`src/rtl/mem_access_unit_if.sv`:
```
// Backing-memory bus between the load/store unit (master) and the memory (slave).
// The request is held until acknowledged; read data is sampled with the ack.
interface mem_access_unit_if;
    logic        mem_req;
    logic        mem_we;
    logic [31:0] mem_addr;
    logic [3:0]  mem_be;
    logic [31:0] mem_wdata;
    logic        mem_ack;
    logic [31:0] mem_rdata;

    modport master (
        output mem_req, mem_we, mem_addr, mem_be, mem_wdata,
        input  mem_ack, mem_rdata
    );

    modport slave (
        input  mem_req, mem_we, mem_addr, mem_be, mem_wdata,
        output mem_ack, mem_rdata
    );
endinterface

```
`src/rtl/mem_access_unit.sv`:
```
// Load/store unit: alignment check, lane steering, load formatting and an
// ack timeout towards a single-outstanding backing memory.
//
// state | meaning
// IDLE  | waiting for a load/store request from the pipeline
// BUSY  | mem_req held, waiting for mem_ack or timeout
// DONE  | one-cycle completion; results pulse, pipeline released
module mem_access_unit #(
    parameter int unsigned TIMEOUT = 255
) (
    input  logic        clk,
    input  logic        rst_n,
    input  logic        MemRead,
    input  logic [1:0]  MemWrite,
    input  logic [2:0]  LoadType,
    input  logic [31:0] addr,
    input  logic [31:0] wdata,
    output logic        stall,
    output logic [31:0] rdata,
    output logic        rdata_valid,
    output logic        misalign,
    output logic        bus_err,
    mem_access_unit_if.master mem
);

    localparam int unsigned CW = (TIMEOUT > 1) ? $clog2(TIMEOUT + 1) : 1;
    localparam logic [CW-1:0] TC_LOAD = CW'(TIMEOUT - 1);

    typedef enum logic [1:0] {IDLE, BUSY, DONE} state_t;
    typedef enum logic [1:0] {SZ_WORD, SZ_HALF, SZ_BYTE} size_t;

    state_t      state_q;
    logic [CW-1:0] cnt_q;
    logic        mem_req_q;
    logic        mem_we_q;
    logic [31:0] mem_addr_q;
    logic [3:0]  mem_be_q;
    logic [31:0] mem_wdata_q;
    logic [1:0]  off_q;
    logic [2:0]  ltype_q;
    logic        is_read_q;
    logic [31:0] rdata_q;
    logic        rdata_valid_q;
    logic        misalign_q;
    logic        bus_err_q;

    logic        is_write;
    logic        req;
    logic        aligned;
    size_t       size_d;
    logic [3:0]  be_d;
    logic [31:0] wdata_d;
    logic [15:0] half_w;
    logic [7:0]  byte_w;
    logic [31:0] load_d;

    // Write wins over a simultaneous read; size comes from whichever op is taken.
    always_comb begin
        is_write = (MemWrite != 2'b00);
        req      = is_write || MemRead;
        size_d   = SZ_WORD;
        if (is_write) begin
            case (MemWrite)
                2'b10:   size_d = SZ_HALF;
                2'b11:   size_d = SZ_BYTE;
                default: size_d = SZ_WORD;
            endcase
        end else begin
            case (LoadType)
                3'b010, 3'b011, 3'b101: size_d = SZ_HALF;
                3'b100, 3'b110:         size_d = SZ_BYTE;
                default:                size_d = SZ_WORD;
            endcase
        end
        aligned = 1'b1;
        be_d    = 4'b1111;
        wdata_d = wdata;
        case (size_d)
            SZ_HALF: begin
                aligned = ~addr[0];
                be_d    = 4'b0011 << addr[1:0];
                wdata_d = {2{wdata[15:0]}};
            end
            SZ_BYTE: begin
                be_d    = 4'b0001 << addr[1:0];
                wdata_d = {4{wdata[7:0]}};
            end
            default: begin
                aligned = (addr[1:0] == 2'b00);
            end
        endcase
    end

    always_comb begin
        half_w = off_q[1] ? mem.mem_rdata[31:16] : mem.mem_rdata[15:0];
        case (off_q)
            2'd1:    byte_w = mem.mem_rdata[15:8];
            2'd2:    byte_w = mem.mem_rdata[23:16];
            2'd3:    byte_w = mem.mem_rdata[31:24];
            default: byte_w = mem.mem_rdata[7:0];
        endcase
        case (ltype_q)
            3'b010:  load_d = {half_w, 16'h0000};
            3'b011:  load_d = {{16{half_w[15]}}, half_w};
            3'b101:  load_d = {16'h0000, half_w};
            3'b100:  load_d = {{24{byte_w[7]}}, byte_w};
            3'b110:  load_d = {24'h000000, byte_w};
            default: load_d = mem.mem_rdata;
        endcase
    end

    always_ff @(posedge clk or negedge rst_n) begin
        if (!rst_n) begin
            state_q       <= IDLE;
            cnt_q         <= '0;
            mem_req_q     <= 1'b0;
            mem_we_q      <= 1'b0;
            mem_addr_q    <= '0;
            mem_be_q      <= '0;
            mem_wdata_q   <= '0;
            off_q         <= '0;
            ltype_q       <= '0;
            is_read_q     <= 1'b0;
            rdata_q       <= '0;
            rdata_valid_q <= 1'b0;
            misalign_q    <= 1'b0;
            bus_err_q     <= 1'b0;
        end else begin
            rdata_valid_q <= 1'b0;
            misalign_q    <= 1'b0;
            bus_err_q     <= 1'b0;
            case (state_q)
                IDLE: begin
                    if (req) begin
                        if (aligned) begin
                            state_q     <= BUSY;
                            cnt_q       <= TC_LOAD;
                            mem_req_q   <= 1'b1;
                            mem_we_q    <= is_write;
                            mem_addr_q  <= {addr[31:2], 2'b00};
                            mem_be_q    <= be_d;
                            mem_wdata_q <= wdata_d;
                            off_q       <= addr[1:0];
                            ltype_q     <= LoadType;
                            is_read_q   <= ~is_write;
                        end else begin
                            misalign_q  <= 1'b1;
                        end
                    end
                end
                BUSY: begin
                    // An ack on the terminal-count cycle still counts as success.
                    if (mem.mem_ack) begin
                        state_q   <= DONE;
                        mem_req_q <= 1'b0;
                        if (is_read_q) begin
                            rdata_q       <= load_d;
                            rdata_valid_q <= 1'b1;
                        end
                    end else if (cnt_q == '0) begin
                        state_q   <= DONE;
                        mem_req_q <= 1'b0;
                        bus_err_q <= 1'b1;
                        if (is_read_q) begin
                            rdata_q <= '0;
                        end
                    end else begin
                        cnt_q <= cnt_q - CW'(1);
                    end
                end
                DONE: begin
                    state_q <= IDLE;
                end
                default: begin
                    state_q <= IDLE;
                end
            endcase
        end
    end

    assign stall         = rst_n && (((state_q == IDLE) && req && aligned) || (state_q == BUSY));
    assign rdata         = rdata_q;
    assign rdata_valid   = rdata_valid_q;
    assign misalign      = misalign_q;
    assign bus_err       = bus_err_q;
    assign mem.mem_req   = mem_req_q;
    assign mem.mem_we    = mem_we_q;
    assign mem.mem_addr  = mem_addr_q;
    assign mem.mem_be    = mem_be_q;
    assign mem.mem_wdata = mem_wdata_q;

endmodule

```
`src/flat_wrapper.sv`:
```
// flat-port wrapper written by rule: the top's interface ports become plain ports
module mem_access_unit_flat 
#(
    parameter int unsigned TIMEOUT = 255
)
  (clk, rst_n, MemRead, MemWrite, LoadType, addr, wdata, stall, rdata, rdata_valid, misalign, bus_err, mem_mem_req, mem_mem_we, mem_mem_addr, mem_mem_be, mem_mem_wdata, mem_mem_ack, mem_mem_rdata);
  mem_access_unit_if mem_i ();
  input  logic clk;
  input  logic rst_n;
  input  logic MemRead;
  input  logic [1:0] MemWrite;
  input  logic [2:0] LoadType;
  input  logic [31:0] addr;
  input  logic [31:0] wdata;
  output logic stall;
  output logic [31:0] rdata;
  output logic rdata_valid;
  output logic misalign;
  output logic bus_err;
  output wire logic [$bits(mem_i.mem_req)-1:0] mem_mem_req;
  output wire logic [$bits(mem_i.mem_we)-1:0] mem_mem_we;
  output wire logic [$bits(mem_i.mem_addr)-1:0] mem_mem_addr;
  output wire logic [$bits(mem_i.mem_be)-1:0] mem_mem_be;
  output wire logic [$bits(mem_i.mem_wdata)-1:0] mem_mem_wdata;
  input wire logic [$bits(mem_i.mem_ack)-1:0] mem_mem_ack;
  input wire logic [$bits(mem_i.mem_rdata)-1:0] mem_mem_rdata;
  assign mem_mem_req = mem_i.mem_req;
  assign mem_mem_we = mem_i.mem_we;
  assign mem_mem_addr = mem_i.mem_addr;
  assign mem_mem_be = mem_i.mem_be;
  assign mem_mem_wdata = mem_i.mem_wdata;
  assign mem_i.mem_ack = mem_mem_ack;
  assign mem_i.mem_rdata = mem_mem_rdata;
  mem_access_unit #(.TIMEOUT(TIMEOUT)) u_core (.clk(clk), .rst_n(rst_n), .MemRead(MemRead), .MemWrite(MemWrite), .LoadType(LoadType), .addr(addr), .wdata(wdata), .stall(stall), .rdata(rdata), .rdata_valid(rdata_valid), .misalign(misalign), .bus_err(bus_err), .mem(mem_i));
endmodule
```
`config.mk`:
```
export PLATFORM = asap7
export DESIGN_NAME = mem_access_unit_flat
export DESIGN_NICKNAME = d
export VERILOG_FILES = /design/src/rtl/mem_access_unit_if.sv /design/src/rtl/mem_access_unit.sv /design/src/flat_wrapper.sv
export SDC_FILE = /design/constraint.sdc
export NUM_CORES = 1
export LEC_CHECK = 0
export BUFFER_PORTS_ARGS = -buffer_cell BUFx2_ASAP7_75t_R
export CELL_PAD_IN_SITES_DETAIL_PLACEMENT = 1
export CELL_PAD_IN_SITES_GLOBAL_PLACEMENT = 1
export CORE_MARGIN = 1.5
export CORE_UTILIZATION = 38
export CORNER = BC
export CTS_CLUSTER_SIZE = 10
export DETAILED_ROUTE_END_ITERATION = 10
export PLACE_DENSITY = 0.76
export SYNTH_ARGS = -nofsm -noshare
export SYNTH_HDL_FRONTEND = slang
export SYNTH_SLANG_ARGS = --single-unit
```
`constraint.sdc`:
```
# times in ps, capacitances in fF
create_clock -name clk -period 220 [get_ports clk]
set_input_delay 11 -clock clk [delete_from_list [all_inputs] [get_ports clk]]
set_output_delay 11 -clock clk [all_outputs]
set_load 10 [all_outputs]
```
==> results.md, run 1 <==
- H-Tree Depth: 4
- Clock slew at reported path FFs: 13 ps
- Number of hold violations in the final report: 0
- Largest net degree at the start of global routing: 86
- Dpl cells: 1108
- First-pass GRT wire length: 4908 um
- Commonest cells post-synth: DFFASRHQNx1, INVx1, AO21x1, AND2x2, OA21x2
- CP cell instances: AND3x4 -> INVx2 -> AO21x2 -> BUFx3 -> BUFx6f -> OAI21x1 -> BUFx2 -> OA21x2 -> BUFx2
- CTS root buffer: BUFx4
- Syn-to-layout area delta: 50.81%
- Final period util: 104.3%
- Worst skew pair latency: 62 ps
- Vias in the first global route: 8817
- Worst Skew: 4.460 ps
- Crit path kind: reg2reg
- Max_slew headroom: 31.73%
- Vert. Die Dim: 18.80 um
- Synth Instances: 684
- Worst endpoint data arrival time: 277 ps
- Initial DRC Count: 299
- Most frequent cell after synthesis: DFFASRHQNx1
- Register area share after synthesis: 47.54%
- Largest area contributor in the synthesized netlist: DFFASRHQNx1
- Critical path capture point type: flop
- Setup Total Neg Slack: -10.19 ps
- Clock Power Share: 14.9%
- Startpoint Class: flop
- Max-slew violations: 0
- DR vias: 9642
- IO Pins: 211
- Flop and latch count out of synthesis: 119
- Ys flop type: DFFASRHQNx1
- Die X: 18.80 um
- Syn avg cell area: 0.1387 sq um
- Post-synthesis cell area: 94.89 sq um
- Hold slack: 1.858 ps
- TritonCTS buffer count: 17
- Maximum clock insertion buffer count: 2
- DIE AREA: 353.5 sq um
- Peak VDD IR: 12420 uV
- Int Pwr: 3.311 mW
- Drt pass-1 iters: 4
- Gate power share: 61.2%
- Final instance area: 143.1 sq um
- WL final: 3724 um
- RePlAce Congestion: 0.5659
- Final setup viols: 2
- Pwr/cell area: 44100 mW/mm^2
- Number of antenna diodes: 0
- Tightest Pin Transition: 218.5 ps
- Synth Warn #: 1
- ANT nets after route: 0
- Number of max-cap violations: 0
- Reg2Reg Setup Slack: -9 ps
- Post-layout worst setup margin: -9.361 ps
- Placeable Area: 246.9 sq um
- Min Clock Period, post-route: 229.4 ps
- Most used cell along the critical path: BUFx2
- Routed wire length per instance: 2.643 um
- Nets: 1385
- Synth async-reset ratio: 100.0%
- Rows: 58
- Status: finished with violations
- Static leakage: 72.70 nW
- Share of post-route cells with drive strength above 1: 54.68%
- DP HPWL: 1946 um
- Failing checks: negative setup slack
- Total GRT Usage: 11.06%
- Sw Pwr: 3.000 mW
- Total congestion overflow: 0
- Max incr delay on CP: 48 ps
- I/O Buffers: 208
- Maximum fanout along the worst path: 41
- Clock net sink count: 119
- Switch share: 47.54%
- Placed inst area: 117.6 sq um
- Starting density of the core: 38.43%
- Top cells by area, synth: DFFASRHQNx1, AO21x1, AND2x2, INVx1, OA21x2
- Slowest cell on crit path: DFFASRHQNx1
- Fmax: 4.360 GHz
- Remaining DRCs: 0
- Hold Path Class: in2reg
- Netlist cell types: 35
- Required time worst endpoint: 268 ps
- Layout Cells excl Fill: 1409
- Top-area cell type share of the netlist area: 47.54%
- Sequential power share: 23.9%
- Vias per cell: 6.843
- CTS tree: done
-- placed cells by master, fill, tap and decap left out, types with 8 or more instances in the layout --
cell type / instances
AND2x2: 65
AND3x1: 21
AO21x1: 106
AO221x1: 20
AO222x2: 10
AO22x1: 21
AO32x1: 11
BUFx10: 16
BUFx2: 471
BUFx3: 21
DFFASRHQNx1: 119
INVx1: 114
NAND2x1: 25
OA211x2: 8
OA21x2: 47
OR2x2: 24
OR3x1: 8
TIEHIx1: 119
-- what timing repair did --
item                                    CTS  global route
pin swaps                                 1             1
endpoints found under the hold margin   231            36
hold buffers                            229            36
gates resized for setup                   6             1
setup buffers                             2             2
endpoints found under the setup margin    1             5
-- per-layer routing --
| metal | wire (um) | global-route usage, % | vias to the layer above |
|---|---|---|---|
| M1 | - | - | 3380 |
| M2 | 1167 | 23.54 | 5205 |
| M3 | 1858 | 23.07 | 921 |
| M4 | 557 | 5.146 | 136 |
| M5 | 142 | 2.284 | 0 |
| M6 | 0 | 0 | 0 |
| M7 | 0 | 0 | - |
-- final timing paths --
path,from,endpoint,depth (start not counted)
min reg2reg,u_core.mem.mem_we$_DFFE_PN0P_,u_core.mem.mem_we$_DFFE_PN0P_,1
min in group asynchronous,rst_n,u_core.mem.mem_addr[17]$_DFFE_PN0P_,5
max,u_core.state_q[0]$_DFFE_PN0P_,u_core.mem.mem_be[2]$_DFFE_PN0P_,9
max reg2reg,u_core.state_q[0]$_DFFE_PN0P_,u_core.mem.mem_be[2]$_DFFE_PN0P_,9
max in group asynchronous,rst_n,u_core.rdata_valid$_DFF_PN0_,5
min,mem_mem_ack,u_core.bus_err$_DFF_PN0_,5
-- worst max-delay path: cells and delay by family, from the launching register on --
kind,cells,cell delay [ps]
buffers and inverters,5,73
AND/OR/NAND/NOR,1,24
flip-flops,1,48
AO/OA/AOI/OAI,3,53
-- per-stage QoR --
stage | utilization [%] | setup slack, ps | power, mW
floorplan | - | 3.084 | 4.295
global placement | 47.63 | 14.13 | 4.931
detailed placement | 47.63 | 10.24 | 4.948
CTS | 56.81 | 1.962 | 6.163
global route | 57.95 | -9.926 | 6.462
finish | 57.95 | -9.361 | 6.311
-- flip-flops by register name, indices dropped and copies added, names as in the netlist, 2 cells and up --
register              cells
u_core.mem.mem_wdata     32
u_core.off_q              2
u_core.cnt_q              8
u_core.ltype_q            3
u_core.mem.mem_addr      30
u_core.rdata             32
u_core.state_q            2
u_core.mem.mem_be         4
-- kinds of logic after synthesis --
logic type      count (synthesis)  synth area share (%)
xor+xnor                        7                 1.183
other cells                     2               0.09219
simple gates                  158                 15.01
buf+inv                       160                 9.050
flops                         119                 47.54
compound gates                238                 27.12
-- power groups by stage --
stage	logic (mW)	clock network, mW	registers [mW]
final	3.87	0.939	1.51
after global routing	3.98	0.963	1.52
after CTS	3.75	0.929	1.48
after detailed placement	3.45	0	1.50
after global placement	3.44	0	1.49
after floorplan	2.82	0	1.47
-- layout make-up --
class	count	area (sq um)
tap	116	3.383
clock buffer	18	3.601
sequential	119	45.11
clock inverter	14	2.012
timing repair buffer	499	37.19
inverter	119	5.278
multi-input combinational	403	41.23
tie	121	5.293
fill	1941	103.8
(Power assumes the default switching activity.)
==> run 2, diff against run 1 <==
- CELL_PAD_IN_SITES_DETAIL_PLACEMENT: 1 -> default
- CELL_PAD_IN_SITES_GLOBAL_PLACEMENT: 1 -> default
- CORE_UTILIZATION: 38 -> 49
==> run 2 against run 1 <==
Net effect: the run still ends with negative setup slack unresolved; clock power fell by 1%; fmax rose by 3.0%; combinational power barely moved; sequential power barely moved; worst setup slack improved by 6.6 ps; global-route usage rose by 0.87 points; cell count rose by 0.50%; first-iteration DRC count fell by 28%; power barely moved.
==> results.md, run 2 (same netlist as run 1, synthesis figures left out) <==
- Vert. Die Dim: 16.92 um
- DIE AREA: 286.1 sq um
- Power Total: 6.314 mW
- Worst endpoint data arrival time: 279 ps
- Required time worst endpoint: 277 ps
- Placeable Area: 191.1 sq um
- Rows: 51
- Critical path capture point type: flop
- Total congestion overflow: 0
- CTS tree: done
- I/O Buffers: 208
- M3 Routed Length: 1555 um
- Maximum fanout along the worst path: 48
- DP HPWL: 1805 um
- ANT nets after route: 0
- CP startpoint: u_core.state_q[1]$_DFFE_PN0P_
- Remaining DRCs: 0
- M2 WL: 929 um
- CTS root buffer: BUFx4
- Post-layout worst setup margin: -2.755 ps
- Vias per cell: 6.904
- Static leakage: 73.83 nW
- Placed inst area: 117.4 sq um
- Commonest cells after routing, fill and taps aside: BUFx2, DFFASRHQNx1, TIEHIx1
- WL M4: 561 um
- Peak VDD IR: 13270 uV
- Pwr/cell area: 43890 mW/mm^2
- First-pass GRT wire length: 4349 um
- Syn-to-layout area delta: 51.61%
- Reg-to-Reg Start: u_core.state_q[1]$_DFFE_PN0P_
- Final setup viols: 5
- DR vias: 9776
- WL final: 3218 um
- Final period util: 101.3%
- TritonCTS buffer count: 17
- RePlAce Congestion: 0.5925
- Tightest Pin Transition: 156.6 ps
- Crit path kind: reg2reg
- Nets: 1406
- Min Clock Period, post-route: 222.8 ps
- Max-slew violations: 0
- Multi-input gate area: 41.26 sq um
- Share of post-route cells with drive strength above 1: 55.56%
- Initial DRC Count: 216
- Startpoint Class: flop
- Worst skew pair latency: 62 ps
- Clock slew at reported path FFs: 12 ps
- Starting density of the core: 49.65%
- Top sig layer: M5
- Hold Path Origin: wdata[26]
- Vias in the first global route: 8479
- Number of antenna diodes: 0
- Number of max-cap violations: 0
- Status: finished with violations
- Drt pass-1 iters: 4
- Maximum clock insertion buffer count: 2
- Clock net sink count: 119
- Failing checks: negative setup slack
- Worst Skew: 4.316 ps
- Final instance area: 143.9 sq um
- Routed wire length per instance: 2.273 um
- Sequential cell area: 45.11 sq um
- IO Pins: 211
- Die X: 16.92 um
- Fmax: 4.489 GHz
- Fillers: 815
- Number of hold violations in the final report: 0
- H-Tree Depth: 4
- Hold Path Class: in2reg
- Largest net degree at the start of global routing: 63
- Total GRT Usage: 11.93%
- Most common cell after layout, fill and taps aside: BUFx2
- Max_slew headroom: 51.07%
run 2: cell count changes in the layout (fill, tap and decap cells not counted), moves of 2 or more:
cell	before	now
BUFx2	471	483
BUFx3	21	33
BUFx6f	7	4
BUFx8	0	2
INVx4	1	5
INVx5	7	4
run 2: power by group:
group,internal [mW],switching (mW)
combinational,1.53,2.37
clock,0.535,0.396
sequential,1.32,0.169
run 2: what timing repair did:
item                                    in CTS  in global routing
hold endpoints to repair                   232                 54
endpoints found under the setup margin       1                 10
setup buffers                                1                  8
pin swaps                                    0                  4
resized for setup                            6                  3
cloned                                       0                  0
hold buffers                               227                 50
run 2: worst paths after layout:
check | endpoint | slack, ps | depth (start not counted)
min in group asynchronous | u_core.mem.mem_wdata[19]$_DFFE_PN0P_ | 18 | 7
worst min register to register | u_core.mem.mem_req$_DFFE_PN0P_ | 42 | 1
max in group asynchronous | u_core.rdata[5]$_DFFE_PN0P_ | 130 | 7
worst max-delay path | u_core.mem.mem_addr[13]$_DFFE_PN0P_ | -3 | 8
worst max register to register | u_core.mem.mem_addr[13]$_DFFE_PN0P_ | -3 | 8
worst min-delay path | u_core.mem.mem_wdata[26]$_DFFE_PN0P_ | 3 | 5
run 2: final cells by class:
cell class | count | share of cell area, %
clock buffers | 20 | 2.747
clock inverters | 12 | 0.9121
inverters | 119 | 3.669
multi-input cells | 403 | 28.68
flip-flops and latches | 119 | 31.36
well taps | 102 | 2.067
tie cells | 121 | 3.679
repair buffers | 520 | 26.89
run 2: stage by stage:
stage          cells  util [%]  setup WS, ps  hold WS [ps]  setup TNS (ps)
2_1_floorplan    803         -         3.084        -5.904               0
3_3_place_gp    1098     61.42         15.00         8.921               0
3_5_place_dp    1098     61.42         12.57         9.098               0
4_1_cts         1358     72.98         1.047        -10.66               0
5_1_grt         1416     75.28        -2.381       -0.1509          -7.269
6_report        1416     75.28        -2.755         2.635          -6.986
run 2: metal layers:
| layer | vias up | global-route usage (%) |
|---|---|---|
| M7 | - | 0 |
| M6 | 0 | 0 |
| M5 | 0 | 3.322 |
| M4 | 175 | 5.405 |
| M3 | 1135 | 23.80 |
| M2 | 5044 | 25.96 |
| M1 | 3422 | - |
run 2: worst max-delay path, cell delays in order, from the launching register on:
cell,delay (ps)
DFFASRHQNx1,45
AND3x4,24
INVx2,7
AO21x2,20
BUFx3,16
BUFx6f,20
AND2x2,29
AO21x1,18
BUFx2,16
==> run 3, diff against run 2 <==
- ABC_AREA: default -> 1
- CORE_UTILIZATION: 49 -> 50
==> run 3 against run 2 <==
Net effect: the run ends with negative hold slack unresolved; cell count up 9.3%; critical path type unchanged; clock power rose by 3.8%; hold slack got worse by 8.1 ps.
==> results.md, run 3 <==
- M3 usage: 24.38%
- Failing checks: negative hold slack
- Final instance area: 153.9 sq um
- Initial DRC Count: 158
- Post-synthesis cell area: 105.9 sq um
- Nets: 1535
- Maximum clock insertion buffer count: 2
- Placed inst area: 128.5 sq um
- Commonest cells post-synth: INVx1, DFFASRHQNx1, OAI21x1, AO21x1, NAND2x1
- Die X: 17.55 um
- Status: finished with violations
- Int Pwr: 3.365 mW
- Total congestion overflow: 0
- Number of hold violations in the final report: 2
- Fmax: 4.611 GHz
- Largest net degree at the start of global routing: 90
- Final setup viols: 0
- Power Total: 6.624 mW
- Netlist cell types: 29
- Maximum fanout along the worst path: 26
- Starting density of the core: 50.93%
- Routed wire length per instance: 1.896 um
- Hold slack: -5.437 ps
- ANT nets after route: 0
- Most common cell after layout, fill and taps aside: BUFx2
- Unrepaired setup endpoints after global routing: true
- Min Clock Period, post-route: 216.9 ps
- Clock slew at reported path FFs: 11 ps
- I/O Buffers: 208
- Register area share after synthesis: 42.61%
- DR vias: 9697
- Final period util: 98.57%
- Syn-to-layout area delta: 45.35%
- Remaining DRCs: 0
- Drt pass-1 iters: 4
- Synth Instances: 829
- RePlAce Congestion: 0.5734
- Top delay family on crit path: simple AND/OR/NAND/NOR gates
- Total GRT Usage: 11.60%
- Top cells by area, synth: DFFASRHQNx1, OAI21x1, AO21x1, NAND2x1, INVx1
- WL M4: 468 um
- CTS tree: done
- M2 Usage GRT: 23.55%
- Ys flop type: DFFASRHQNx1
- Vert. Die Dim: 17.55 um
- Hold Path Class: in2async
- Sequential power share: 24.3%
- First-pass GRT wire length: 4585 um
- Largest area contributor in the synthesized netlist: DFFASRHQNx1
- Worst skew pair latency: 61 ps
- Flop and latch count out of synthesis: 119
- Max_slew headroom: 30.37%
- Share of post-route cells with drive strength above 1: 43.23%
- Clock Power Share: 14.6%
- R2r endpoint: u_core.rdata[16]$_DFFE_PN0P_
- Vias per cell: 6.268
- Post-layout worst setup margin: 3.142 ps
- Startpoint Class: flop
- Synth Warn #: 1
- Most frequent cell after synthesis: INVx1
- Vias in the first global route: 9305
- Tightest Pin Transition: 222.8 ps
- Reg2Reg Setup Slack: 3 ps
- DP HPWL: 1913 um
- Switch share: 49.20%
- IO Pins: 211
- Number of antenna diodes: 0
- CP cell instances: NAND2x2 -> NOR2x2 -> NAND2x2 -> NOR2x2 -> NAND2x2 -> OAI21x1 -> NAND2x2 -> INVx8 -> OAI21x1
- Number of max-cap violations: 0
- GR Layer Usage M4: 5.281%
- Placeable Area: 207.9 sq um
- Reg2reg path depth: 9
- Peak VDD IR: 13980 uV
- Slowest cell on crit path: DFFASRHQNx1
- Max-slew violations: 0
- Critical path capture point type: flop
- GRT Max-Usage Layer: M3
- M2 WL: 875 um
- CP bufs+invs: 1
- Synth async-reset ratio: 100.0%
- Max incr delay on CP: 51 ps
- Top-area cell type share of the netlist area: 42.61%
- Crit path kind: reg2reg
- CTS root buffer: BUFx4
- H-Tree Depth: 4
- WL final: 2933 um
- Clock net sink count: 119
- Pwr/cell area: 43050 mW/mm^2
- Sw Pwr: 3.259 mW
- Gate power share: 61.1%
- Syn avg cell area: 0.1277 sq um
- Static leakage: 79.34 nW
- Required time worst endpoint: 265 ps
- M3 Routed Length: 1468 um
- Most used cell along the critical path: NAND2x2
- Rows: 53
- Worst Skew: 3.539 ps
- Reg-to-Reg Start: u_core.cnt_q[0]$_DFFE_PN0P_
- Commonest cells after routing, fill and taps aside: BUFx2, INVx1, DFFASRHQNx1, TIEHIx1, OAI21x1
- Worst endpoint data arrival time: 262 ps
- Place WS: 10.57 ps
- TritonCTS buffer count: 17
- DIE AREA: 308.0 sq um
-- run 3: cell type report --
cell class	instances	area (sq um)
Inverter	159	7.261
Multi-Input combinational cell	501	49.48
Fill cell	967	53.99
Clock buffer	25	4.841
Tie cell	121	5.293
Sequential cell	119	45.11
Clock inverter	5	0.4082
Tap cell	106	3.091
Timing Repair Buffer	511	38.39
-- run 3: metrics by stage --
| step | setup TNS, ps | util (%) | std cells | hold WS (ps) |
|---|---|---|---|---|
| after global placement | 0 | 61.80 | 1243 | 27.21 |
| final | 0 | 74.03 | 1547 | -5.437 |
| after detailed placement | 0 | 61.80 | 1243 | 27.66 |
| after CTS | 0 | 73.40 | 1531 | -8.744 |
| after floorplan | -267.0 | - | 948 | -5.904 |
| after global routing | -2.090 | 74.03 | 1547 | 0.02876 |
-- run 3: cells by family (layout without fill, tap and decap cells) --
family          count (synthesis)  in the layout  share of synthesized area [%]
compound gates                253            253                          24.90
xor+xnor                        3              3                         0.4545
buf+inv                       207            700                          10.62
flops                         119            119                          42.61
other cells                     2            121                        0.08263
simple gates                  245            245                          21.33
-- run 3: worst register-to-register path: stages (launching register included) --
cell and delay, ps:
DFFASRHQNx1 51, NAND2x2 19, NOR2x2 14, NAND2x2 13
NOR2x2 11, NAND2x2 12, OAI21x1 14, NAND2x2 18
INVx8 12, OAI21x1 38
-- run 3: metal layers --
| metal | vias up | part of all wire, % |
|---|---|---|
| M1 | 3696 | - |
| M2 | 5045 | 30 |
| M3 | 824 | 50 |
| M4 | 132 | 16 |
| M5 | 0 | 4.1 |
| M6 | 0 | 0 |
| M7 | - | 0 |
-- run 3: worst max path at each step --
stage | from | to | slack [ps] | cells past startpoint
global placement | u_core.cnt_q[0]$_DFFE_PN0P_ | u_core.rdata[5]$_DFFE_PN0P_ | 14 | 10
finish | u_core.cnt_q[0]$_DFFE_PN0P_ | u_core.rdata[16]$_DFFE_PN0P_ | 3 | 9
global route | u_core.cnt_q[0]$_DFFE_PN0P_ | u_core.rdata[16]$_DFFE_PN0P_ | -2 | 9
floorplan | u_core.cnt_q[0]$_DFFE_PN0P_ | u_core.rdata[11]$_DFFE_PN0P_ | -13 | 10
detailed placement | u_core.cnt_q[0]$_DFFE_PN0P_ | u_core.rdata[5]$_DFFE_PN0P_ | 11 | 10
CTS | u_core.state_q[0]$_DFFE_PN0P_ | stall | 0.4 | 5
-- run 3: what timing repair did --
action,CTS,global route
endpoints found under the hold margin,229,9
endpoints found under the setup margin,1,21
hold buffers,256,7
resized for setup,2,0
cloned,0,0
pin swaps,1,5
setup buffers,2,9
-- run 3: power groups by stage --
| stage | combinational (mW) | sequential, mW | clock (mW) |
|---|---|---|---|
| floorplan | 3.12 | 1.59 | 0 |
| global placement | 3.76 | 1.62 | 0 |
| detailed placement | 3.78 | 1.63 | 0 |
| CTS | 3.99 | 1.61 | 0.972 |
| global route | 4.18 | 1.63 | 0.997 |
| finish | 4.05 | 1.61 | 0.965 |
